--- config.mk ---
export PLATFORM = ihp-sg13g2
export DESIGN_NAME = pdm_serializer
export DESIGN_NICKNAME = d
export VERILOG_FILES = /design/src/rtl/pdm_serializer.sv
export SDC_FILE = /design/constraint.sdc
export NUM_CORES = 1
export LEC_CHECK = 0
export BUFFER_PORTS_ARGS = -buffer_cell sg13g2_buf_2
export CAP_MARGIN = 30
export CORE_UTILIZATION = 60
export DETAILED_ROUTE_END_ITERATION = 16
export PLACE_DENSITY = 0.79
export SETUP_SLACK_MARGIN = 0.1
export SLEW_MARGIN = 20
export SYNTH_ARGS = -nofsm -noshare
export SYNTH_HDL_FRONTEND = slang
export SYNTH_SLANG_ARGS = --single-unit
--- constraint.sdc ---
create_clock -name clock -period 1.3 [get_ports clock]
set_input_delay 0.26 -clock clock [delete_from_list [all_inputs] [get_ports clock]]
set_output_delay 0.26 -clock clock [all_outputs]
set_load 0.02 [all_outputs]
--- src/rtl/pdm_serializer.sv ---
// PDM serializer: buffers 16-bit words and shifts them out MSB first
// against a divided bit clock, filling gaps with a silence word.
module pdm_serializer #(
    parameter int          CLK_DIV    = 100,
    parameter int          FIFO_DEPTH = 4,
    parameter logic [15:0] IDLE_WORD  = 16'hAAAA
) (
    input  logic        clock,
    input  logic        reset_n,
    input  logic        enable,
    input  logic [15:0] data_in,
    input  logic        data_valid,
    output logic        data_ready,
    output logic        pdm_clk_o,
    output logic        pdm_data_o,
    output logic        done,
    output logic        underrun
);

    localparam int AW = $clog2(FIFO_DEPTH);
    localparam int DW = $clog2(CLK_DIV);
    localparam logic [AW:0]   FULL_CNT = (AW+1)'(FIFO_DEPTH);
    localparam logic [DW-1:0] DIV_LAST = DW'(CLK_DIV - 1);
    localparam logic [DW-1:0] DIV_HALF = DW'(CLK_DIV / 2);

    typedef enum logic [1:0] {IDLE, LOAD, SHIFT} state_t;

    state_t        state;
    logic [15:0]   mem [FIFO_DEPTH];
    logic [AW-1:0] wr_ptr;
    logic [AW-1:0] rd_ptr;
    logic [AW:0]   count;
    logic [DW-1:0] div_cnt;
    logic [DW-1:0] div_nxt;
    logic [3:0]    bit_cnt;
    logic [15:0]   sreg;
    logic          from_fifo;
    logic          full;
    logic          empty;
    logic          push;
    logic          pop;
    logic          strobe;
    logic          boundary;

    assign full       = (count == FULL_CNT);
    assign empty      = (count == '0);
    assign data_ready = !full;
    assign push       = data_valid && !full;

    assign strobe   = enable && (div_cnt == DIV_LAST) && (state != IDLE);
    assign boundary = strobe && ((state == LOAD) || (bit_cnt == 4'd15));
    // empty is registered, so a word written on this edge is never popped now
    assign pop      = boundary && !empty;

    always_comb begin
        div_nxt = '0;
        if (enable && (div_cnt != DIV_LAST)) begin
            div_nxt = div_cnt + 1'b1;
        end
    end

    always_ff @(posedge clock) begin
        if (push) begin
            mem[wr_ptr] <= data_in;
        end
    end

    always_ff @(posedge clock or negedge reset_n) begin
        if (!reset_n) begin
            wr_ptr <= '0;
            rd_ptr <= '0;
            count  <= '0;
        end else begin
            if (push) begin
                wr_ptr <= wr_ptr + 1'b1;
            end
            if (pop) begin
                rd_ptr <= rd_ptr + 1'b1;
            end
            case ({push, pop})
                2'b10:   count <= count + 1'b1;
                2'b01:   count <= count - 1'b1;
                default: count <= count;
            endcase
        end
    end

    always_ff @(posedge clock or negedge reset_n) begin
        if (!reset_n) begin
            state      <= IDLE;
            div_cnt    <= '0;
            bit_cnt    <= '0;
            sreg       <= '0;
            from_fifo  <= 1'b0;
            pdm_clk_o  <= 1'b0;
            pdm_data_o <= 1'b0;
            done       <= 1'b0;
            underrun   <= 1'b0;
        end else begin
            div_cnt   <= div_nxt;
            pdm_clk_o <= (div_nxt >= DIV_HALF);
            done      <= 1'b0;
            if (!enable) begin
                state      <= IDLE;
                bit_cnt    <= '0;
                sreg       <= '0;
                from_fifo  <= 1'b0;
                pdm_data_o <= 1'b0;
                underrun   <= 1'b0;
            end else begin
                case (state)
                    IDLE:    state <= LOAD;
                    LOAD:    if (strobe) state <= SHIFT;
                    SHIFT:   state <= SHIFT;
                    default: state <= IDLE;
                endcase
                if (boundary) begin
                    done      <= (state == SHIFT) && from_fifo;
                    from_fifo <= !empty;
                    bit_cnt   <= '0;
                    if (!empty) begin
                        sreg       <= mem[rd_ptr];
                        pdm_data_o <= mem[rd_ptr][15];
                    end else begin
                        sreg       <= IDLE_WORD;
                        pdm_data_o <= IDLE_WORD[15];
                        underrun   <= 1'b1;
                    end
                end else if (strobe) begin
                    sreg       <= sreg << 1;
                    pdm_data_o <= sreg[14];
                    bit_cnt    <= bit_cnt + 4'd1;
                end
            end
        end
    end

endmodule

==> impl_metrics.py, run 1 <==
metrics = {
    "run_status": {
        "status": "finished with violations",
        "failed_checks": "fanout limit",
    },
    "sta": {
        "finalCriticalPeriod_ns": 1.21,
        "tightest_slew_ns": 0.249,
        "slew_headroom": 0.901,
        "fmax_mhz": 825,
        "tns_ns": 0,
        "drv_fanout": 1,
        "hold_viol": 0,
        "final.setup_skew_ns": 0.00249,
        "finalMaxSlewViolations": 0,
        "fin_crit_sh": 0.932,
        "setup_viol": 0,
        "rsz0062_at_grt": "true",
    },
    "floorplanning": {
        "num_io_pins": 25,
        "die_w_um": 155,
        "tap_cells": 0,
        "initial_core_util": 0.617,
        "rows": 31,
        "die_area_um2": 24100,
        "die_h_um": 155,
        "core_um2": 14100,
    },
    "detailed_routing": {
        "drt-total-wl_mm": 13.0,
        "via_per_inst": 5.96,
        "drtAntennaViolNets": 0,
        "wire_per_inst_um": 25.5,
        "initialDrtViolationCount": 201,
        "drc_errors": 0,
        "drtPass1Iterations": 4,
        "via_count": 3045,
    },
    "hold_path": {
        "holdPathStages": 3,
        "hp-class": "input pin to flop",
        "holdPathEnd": "state[1]",
        "hp-start": "enable",
    },
    "yosys": {
        "ys.flop_type": "dfrbpq_1",
        "synth_area_per_cell_um2": 24.1,
        "netlist_area_um2": 8680,
        "ys_seq_area_frac": 0.587,
        "synth_cells": 360,
        "ys_ff_latch": 104,
        "synth_cell_types": 32,
        "yosys_warnings": 1,
    },
    "grt": {
        "antenna_found_initial": 0,
        "grt_start_max_net_pins": 17,
        "grt_pass1_wl_mm": 20.3,
        "grt.overflow.total": 0,
        "grt_use_total": 0.0743,
        "grt_pass1_vias": 3183,
    },
    "final_layout": {
        "mostFrequentLayoutCell": "dfrbpq_1",
        "antenna_cells": 0,
        "syn2layout_area_growth_pct": 16.9,
        "regArea_um2": 5110,
        "multi_input_area_um2": 3140,
        "nFillCells": 584,
        "drive_above_1_share": 0.166,
        "fin_cells": 511,
        "final_cell_mix": "dfrbpq_1 (97), mux2_1 (66), tiehi (64)",
        "final_nets": 525,
    },
    "clock_tree": {
        "root_buffer": "buf_4",
        "htree_levels": 4,
        "clkSinkCount": 104,
        "clkLatencyLatePin_ns": 0.33,
        "clk_path_buf_depth": 2,
        "clk_transition_reported_paths_ns": 0.04,
        "cts_hold_buf": 0,
        "numCtsBuffers": 17,
        "cts_tree": "done",
    },
    "pwr": {
        "power.switching_mw": 1.75,
        "powerDensity_nw_per_um2": 950,
        "leakage_nw": 315,
        "power_frac_clock": 0.176,
        "swShare": 0.182,
        "p_int_mw": 7.89,
        "seqPwrFrac": 0.649,
        "combPwrFrac": 0.175,
        "peakVddDrop_uv": 15200,
        "fin_total_pwr_mw": 9.64,
    },
    "worst_setup_path": {
        "arrival_ns": 1.43,
        "ff2ff_setup_slack_ns": 0.09,
        "cp.required_ns": 1.52,
        "r2r_start": "div_cnt[2]",
        "r2r_end": "sreg[9]",
        "startpoint_type": "flop",
        "path_max_fanout": 8,
        "cp-end-kind": "flop",
        "r2r_cells": 7,
        "crit_type": "flop to flop",
    },
    "flow_run": {
        "drv_cap": 0,
    },
    "placed_design": {
        "portBuffers": 24,
        "post-place-cells": 466,
        "hpwl_mm": 9.34,
        "gp_congestion": 0.461,
    },
}
## per-stage QoR
step	instance area (um^2)	util	setup WS (ns)	hold slack, ns
after floorplan	9140	-	0.131	0.257
after global placement	9410	0.669	0.0583	0.267
after detailed placement	9410	0.669	0.0523	0.278
after CTS	9960	0.709	0.0871	0.0969
after global routing	10100	0.722	0.000499	0.0956
final	10100	0.722	0.0882	0.118
## critical path: stages (launching register included)
cell and delay, ns:
dfrbpq_2 0.19, or2_1 0.16, nor4_2 0.17, buf_2 0.12, nand2_2 0.09, buf_8 0.11
a221oi_1 0.15, a21o_1 0.10
## registers in the layout (all words and copies together) (netlist names)
signal and flops:
mem 64, sreg 15, div_cnt 7, bit_cnt 4
count 3, rd_ptr 2, state 2, wr_ptr 2
done 1, from_fifo 1, pdm_clk_o 1, pdm_data_o 1
underrun 1
## logic make-up after synthesis
logic type             after synthesis  share of synthesized area
AO/OA/AOI/OAI                       44                     0.0581
multiplexers                        82                      0.208
AND/OR/NAND/NOR                     73                     0.0726
XOR/XNOR                            12                     0.0201
buffers and inverters               44                     0.0531
flip-flops                         104                      0.587
other                                1                   0.000836
## cell usage after synthesis (3+ instances only)
master | number | area, um^2
a21oi_1 | 9 | 81.6
buf_4 | 9 | 131
dfrbpq_1 | 104 | 5090
nor2_1 | 11 | 79.8
nand3_1 | 5 | 45.4
xnor2_1 | 8 | 116
mux4_1 | 16 | 610
buf_1 | 3 | 21.8
or2_1 | 4 | 36.3
nand2_1 | 29 | 210
mux2_1 | 66 | 1200
xor2_1 | 4 | 58.1
nand2_2 | 3 | 32.7
buf_8 | 6 | 142
a22oi_1 | 7 | 75.9
a221oi_1 | 10 | 145
a21o_1 | 9 | 114
and2_1 | 5 | 45.4
inv_1 | 19 | 103
nand2b_1 | 4 | 36.3
nand3b_1 | 3 | 38.1
nor3_1 | 3 | 27.2
buf_2 | 7 | 63.5
o21ai_1 | 8 | 72.6
## layout make-up
cell class	instances	share of cell area
clock buffer	17	0.0386
clock inverter	8	0.00429
inverter	19	0.0102
multi-input combinational	211	0.309
sequential	104	0.503
tie	64	0.0458
timing repair buffer	88	0.0883
## power groups by stage
| stage | clock network [mW] | registers [mW] | logic (mW) |
|---|---|---|---|
| final | 1.70 | 6.26 | 1.69 |
| after global routing | 1.86 | 6.36 | 1.84 |
| after CTS | 1.74 | 6.26 | 1.64 |
| after detailed placement | 0 | 6.31 | 1.61 |
| after global placement | 0 | 6.27 | 1.57 |
| after floorplan | 0 | 6.12 | 1.38 |
## routing by layer
| layer | vias up | global-route usage | wire, um |
|---|---|---|---|
| Metal1 | 1601 | - | - |
| Metal2 | 1376 | 0.189 | 7010 |
| Metal3 | 65 | 0.116 | 5530 |
| Metal4 | 3 | 0 | 469 |
| Metal5 | - | 0 | 24 |
## worst max path at each step
stage | endpoint | start | slack [ns]
final | sreg[9] | div_cnt[2] | 0.09
after global routing | sreg[11] | div_cnt[6] | 0.0005
after CTS | sreg[9] | div_cnt[4] | 0.09
after detailed placement | sreg[14] | div_cnt[6] | 0.05
after global placement | mem[0][5] | data_valid | 0.06
after floorplan | pdm_data_o | enable | 0.13
## repair_timing
action	4_1_cts	5_1_grt
setup buffers	7	13
resized for setup	15	18
setup endpoints to repair	35	73
pin swaps	9	15
(Power assumes the default switching activity.)
==> run 2: changes to the inputs <==
- CTS_CLUSTER_DIAMETER: not set -> 150
- clock period: 1.3 -> 1.21 ns (I/O delays scaled with it)
==> run 2 against run 1 <==
The run still ends with fanout limit unresolved. Sequential cell count unchanged. Critical path depth rose by 2. Worst setup slack got worse by 0.051 ns. Critical endpoint unchanged. Combinational power increased by 22%. Sequential power increased by 7.3%. Core utilization grew 2.8 points. Hold slack got worse by 0.045 ns.
==> impl_metrics.py, run 2 (synthesized netlist as in run 1, its figures left out) <==
metrics = {
    "sta": {
        "hold_viol": 0,
        "finalCriticalPeriod_ns": 1.17,
        "fmax_mhz": 853,
        "hold_ws_ns": 0.0729,
        "fin_crit_sh": 0.969,
        "setup_viol": 0,
        "tightest_slew_ns": 0.300,
        "final.setup_skew_ns": 0.00259,
        "slew_headroom": 0.880,
        "rsz0062_at_grt": "true",
        "drv_fanout": 1,
        "tns_ns": 0,
        "finalMaxSlewViolations": 0,
    },
    "placed_design": {
        "portBuffers": 24,
        "post-place-cells": 487,
        "hpwl_mm": 9.70,
        "gp_congestion": 0.463,
    },
    "final_layout": {
        "drive_above_1_share": 0.205,
        "syn2layout_area_growth_pct": 21.5,
        "antenna_cells": 0,
        "regMostFlops": "mem",
        "fin_cells": 532,
        "reg.largest.list": "mem: 64 flops, sreg: 15 flops, div_cnt: 7 flops",
        "final_nets": 546,
        "largest_reg_flops": 64,
        "mostFrequentLayoutCell": "dfrbpq_1",
        "final_cell_mix": "dfrbpq_1 (100), mux2_1 (66), tiehi (64)",
        "finish.utilization": 0.750,
    },
    "worst_setup_path": {
        "path_max_fanout": 8,
        "arrival_ns": 1.40,
        "r2r_cells": 9,
        "crit_type": "flop to flop",
        "cp-end-kind": "flop",
        "startpoint_type": "flop",
        "cp.required_ns": 1.43,
    },
    "hold_path": {
        "hp-class": "input pin to async pin",
    },
    "grt": {
        "grt_start_max_net_pins": 17,
        "grt_pass1_wl_mm": 21.1,
        "antenna_found_initial": 0,
        "grt_pass1_vias": 3296,
        "grt.overflow.total": 0,
        "grt_use_total": 0.0778,
    },
    "detailed_routing": {
        "initialDrtViolationCount": 207,
        "via_per_inst": 5.84,
        "drt-total-wl_mm": 13.9,
        "via_count": 3106,
        "wire_per_inst_um": 26.1,
        "drc_errors": 0,
        "drtAntennaViolNets": 0,
        "drtPass1Iterations": 4,
    },
    "clock_tree": {
        "clk_transition_reported_paths_ns": 0.04,
        "clkSinkCount": 104,
        "cts_tree": "done",
        "clkLatencyLatePin_ns": 0.34,
        "htree_levels": 4,
        "clk_path_buf_depth": 2,
        "numCtsBuffers": 17,
        "cts_hold_buf": 0,
        "root_buffer": "buf_4",
    },
    "floorplanning": {
        "rows": 31,
        "die_h_um": 155,
        "core_um2": 14100,
        "num_io_pins": 25,
        "tap_cells": 0,
        "die_area_um2": 24100,
        "die_w_um": 155,
        "initial_core_util": 0.617,
    },
    "run_status": {
        "status": "finished with violations",
        "failed_checks": "fanout limit",
    },
    "flow_run": {
        "drv_cap": 0,
    },
    "pwr": {
        "peakVddDrop_uv": 10100,
        "fin_total_pwr_mw": 10.6,
        "leakage_nw": 306,
        "powerDensity_nw_per_um2": 1010,
    },
}
==> run 2: what timing repair did <==
item	CTS	global route
gates resized for setup	12	39
endpoints found under the setup margin	36	85
setup buffers	9	11
pin swaps	3	10
==> run 2: power by group <==
part	switching [mW]	internal (mW)
sequential	0.459	6.26
clock	0.810	1.02
combinational	0.692	1.37
==> run 2: critical path, cell delays in order (launching register included) <==
cell and delay [ns]:
dfrbpq_2 0.18, nand3b_1 0.10, buf_4 0.10, buf_1 0.07, nor3_2 0.12, a21oi_2 0.10
buf_8 0.10, buf_8 0.08, a221oi_1 0.10, a21o_1 0.10
==> run 2: metrics by stage <==
| step | setup WS, ns | instance area (um^2) |
|---|---|---|
| finish | 0.0371 | 10500 |
| global route | -0.0381 | 10500 |
| CTS | 0.0541 | 10200 |
| detailed placement | -0.0210 | 9630 |
| global placement | 0.00836 | 9630 |
| floorplan | 0.0649 | 9200 |
==> run 2: worst paths after layout <==
path | from | slack (ns) | to
worst max-delay path | div_cnt[4] | 0.04 | sreg[9]
worst min-delay path | reset_n | 0.07 | div_cnt[4]
worst max register to register | div_cnt[4] | 0.04 | sreg[9]
worst min register to register | sreg[6] | 0.29 | sreg[6]
max in group asynchronous | reset_n | 0.69 | rd_ptr[1]
min in group clock | data_in[5] | 0.12 | mem[3][5]
==> run 2: metal layers <==
metal	up-vias	GRT usage	wire length (um)
Metal1	1647	-	-
Metal2	1407	0.205	8030
Metal3	52	0.117	5520
Metal4	0	0	332
Metal5	-	0	0
==> run 2: layout make-up <==
| class | instances | area (um^2) |
|---|---|---|
| clock inverters | 8 | 43.5 |
| inverters | 19 | 105 |
| clock buffers | 17 | 392 |
| repair buffers | 109 | 1280 |
| flip-flops and latches | 104 | 5100 |
| tie cells | 64 | 464 |
| multi-input cells | 211 | 3160 |
| fillers | 536 | 3520 |
==> run 3: changes to the inputs <==
- CELL_PAD_IN_SITES_DETAIL_PLACEMENT: not set -> 0
- CELL_PAD_IN_SITES_GLOBAL_PLACEMENT: not set -> 1
- CORE_UTILIZATION: 60 -> 51
- CTS_BUF_LIST: not set -> sg13g2_buf_16
- PLACE_DENSITY: 0.79 -> 0.78
==> run 3 against run 2 <==
The flow still finishes with violations (fanout limit). Sequential cell count is the same. Clock skew is 0.0022 ns higher. Die area grew 14%. Cell count shrank 1.1%. Clock power grew 66%.
==> impl_metrics.py, run 3 (synthesized netlist as in run 1, its figures left out) <==
metrics = {
    "run_status": {
        "status": "finished with violations",
        "failed_checks": "fanout limit",
    },
    "final_layout": {
        "final_nets": 540,
        "fin_cells": 526,
        "drive_above_1_share": 0.183,
        "syn2layout_area_growth_pct": 27.4,
        "reg.largest.list": "mem: 64 flops, sreg: 15 flops, div_cnt: 7 flops",
        "antenna_cells": 0,
        "nFillCells": 727,
        "regMostFlops": "mem",
        "regArea_um2": 5100,
        "final_cell_area_um2": 11100,
        "largest_reg_flops": 64,
        "mostFrequentLayoutCell": "dfrbpq_1",
        "final_cell_mix": "dfrbpq_1 (103), mux2_1 (66), tiehi (64)",
        "multi_input_area_um2": 3160,
    },
    "placed_design": {
        "dp_slack_ns": -0.0210,
        "hpwl_mm": 9.50,
        "gp_congestion": 0.458,
        "post-place-cells": 483,
        "portBuffers": 24,
        "placed_cell_area_um2": 9610,
    },
    "grt": {
        "grt_pass1_wl_mm": 20.9,
        "grt_pass1_vias": 3353,
        "grt.overflow.total": 0,
        "antenna_found_initial": 0,
        "grt_use_total": 0.0678,
        "grt_start_max_net_pins": 17,
    },
    "detailed_routing": {
        "dr_wl_metal3_mm": 5.66,
        "via_per_inst": 5.87,
        "initialDrtViolationCount": 136,
        "drtAntennaViolNets": 0,
        "drt-total-wl_mm": 13.0,
        "wl_metal2_mm": 7.26,
        "via_count": 3090,
        "drc_errors": 0,
        "drtPass1Iterations": 4,
        "dr_wl_metal4_um": 94,
        "wire_per_inst_um": 24.8,
    },
    "floorplanning": {
        "tap_cells": 0,
        "num_io_pins": 25,
        "die_h_um": 165,
        "die_w_um": 165,
        "initial_core_util": 0.519,
        "rows": 34,
        "die_area_um2": 27400,
        "core_um2": 16700,
    },
    "clock_tree": {
        "root_buffer": "buf_16",
        "cts_hold_buf": 0,
        "cts_tree": "done",
        "clk_transition_reported_paths_ns": 0.03,
        "numCtsBuffers": 17,
        "clk_path_buf_depth": 2,
        "htree_levels": 4,
        "clkSinkCount": 104,
        "clkLatencyLatePin_ns": 0.21,
    },
    "sta": {
        "finalWorstSetupSlack_ns": 0.0237,
        "finalMaxSlewViolations": 0,
        "slew_headroom": 0.896,
        "final.setup_skew_ns": 0.00481,
        "rsz0062_at_grt": "true",
        "fmax_mhz": 843,
        "tightest_slew_ns": 0.260,
        "hold_viol": 0,
        "fin_crit_sh": 0.980,
        "finalCriticalPeriod_ns": 1.19,
        "setup_viol": 0,
        "drv_fanout": 1,
    },
    "worst_setup_path": {
        "path_max_fanout": 6,
        "r2r_start": "div_cnt[4]",
        "startpoint_type": "flop",
        "max_stage_delay_ns": 0.27,
        "cp.required_ns": 1.31,
        "crit_type": "flop to flop",
        "crit_slowest_cell": "and3_2",
        "cp-end-kind": "flop",
        "crit_start": "div_cnt[4]",
        "cp_cell_sequence": "nand3b_1 -> nor4_2 -> and3_2 -> buf_8 -> a221oi_1 -> a21o_1",
        "arrival_ns": 1.28,
    },
    "hold_path": {
        "hp-class": "input pin to flop",
        "hp-start": "data_in[10]",
    },
    "pwr": {
        "powerDensity_nw_per_um2": 1070,
        "leakage_nw": 451,
        "fin_total_pwr_mw": 11.8,
        "peakVddDrop_uv": 13300,
    },
    "flow_run": {
        "drv_cap": 0,
    },
}
[run 3: power by group]
part           internal (mW)  total, mW  switching [mW]
combinational           1.42       2.10           0.683
clock                   2.05       3.03           0.980
sequential              6.27       6.70           0.420
total                   9.74       11.8            2.08
[run 3: through the flow]
step | setup TNS, ns | util | hold WS [ns]
after floorplan | 0 | - | 0.257
after global placement | 0 | 0.575 | 0.273
after detailed placement | -0.229 | 0.575 | 0.275
after CTS | 0 | 0.634 | 0.223
after global routing | -0.419 | 0.661 | 0.224
final | 0 | 0.661 | 0.242
[run 3: timing repair]
item	4_1_cts	5_1_grt
setup buffers	7	11
endpoints found under the setup margin	56	70
hold endpoints to repair	0	0
gates resized for setup	20	36
gates cloned	0	0
pin swaps	5	25
[run 3: critical path, delay by kind of cell (launching register included)]
kind / cells / cell delay, ns
and+or+nand+nor: 3 / 0.58
AOI/OAI and AO/OA: 2 / 0.19
DFF: 1 / 0.17
buffers and inverters: 1 / 0.11
[run 3: cell type report]
type                       count  area share
sequential                   104       0.461
tie                           64      0.0420
multi-input combinational    211       0.286
clock buffer                  17      0.0698
inverter                      19     0.00952
timing repair buffer         103       0.128
clock inverter                 8     0.00394
[run 3: path summary, 6_finish.rpt]
path                                    to  slack, ns  cells past startpoint
worst max-delay path              sreg[13]       0.02                      6
worst min register to register    sreg[14]       0.29                      2
worst min-delay path            mem[3][10]       0.24                      2
min in group asynchronous       div_cnt[2]       0.28                      1
max in group asynchronous        rd_ptr[0]       0.58                      3
worst max register to register    sreg[13]       0.02                      6
[run 3: layer usage]
metal,track usage,part of all wire,vias up
Metal1,-,-,1636
Metal2,0.170,0.56,1431
Metal3,0.108,0.43,23
Metal4,0,0.0072,0
Metal5,0,0,-
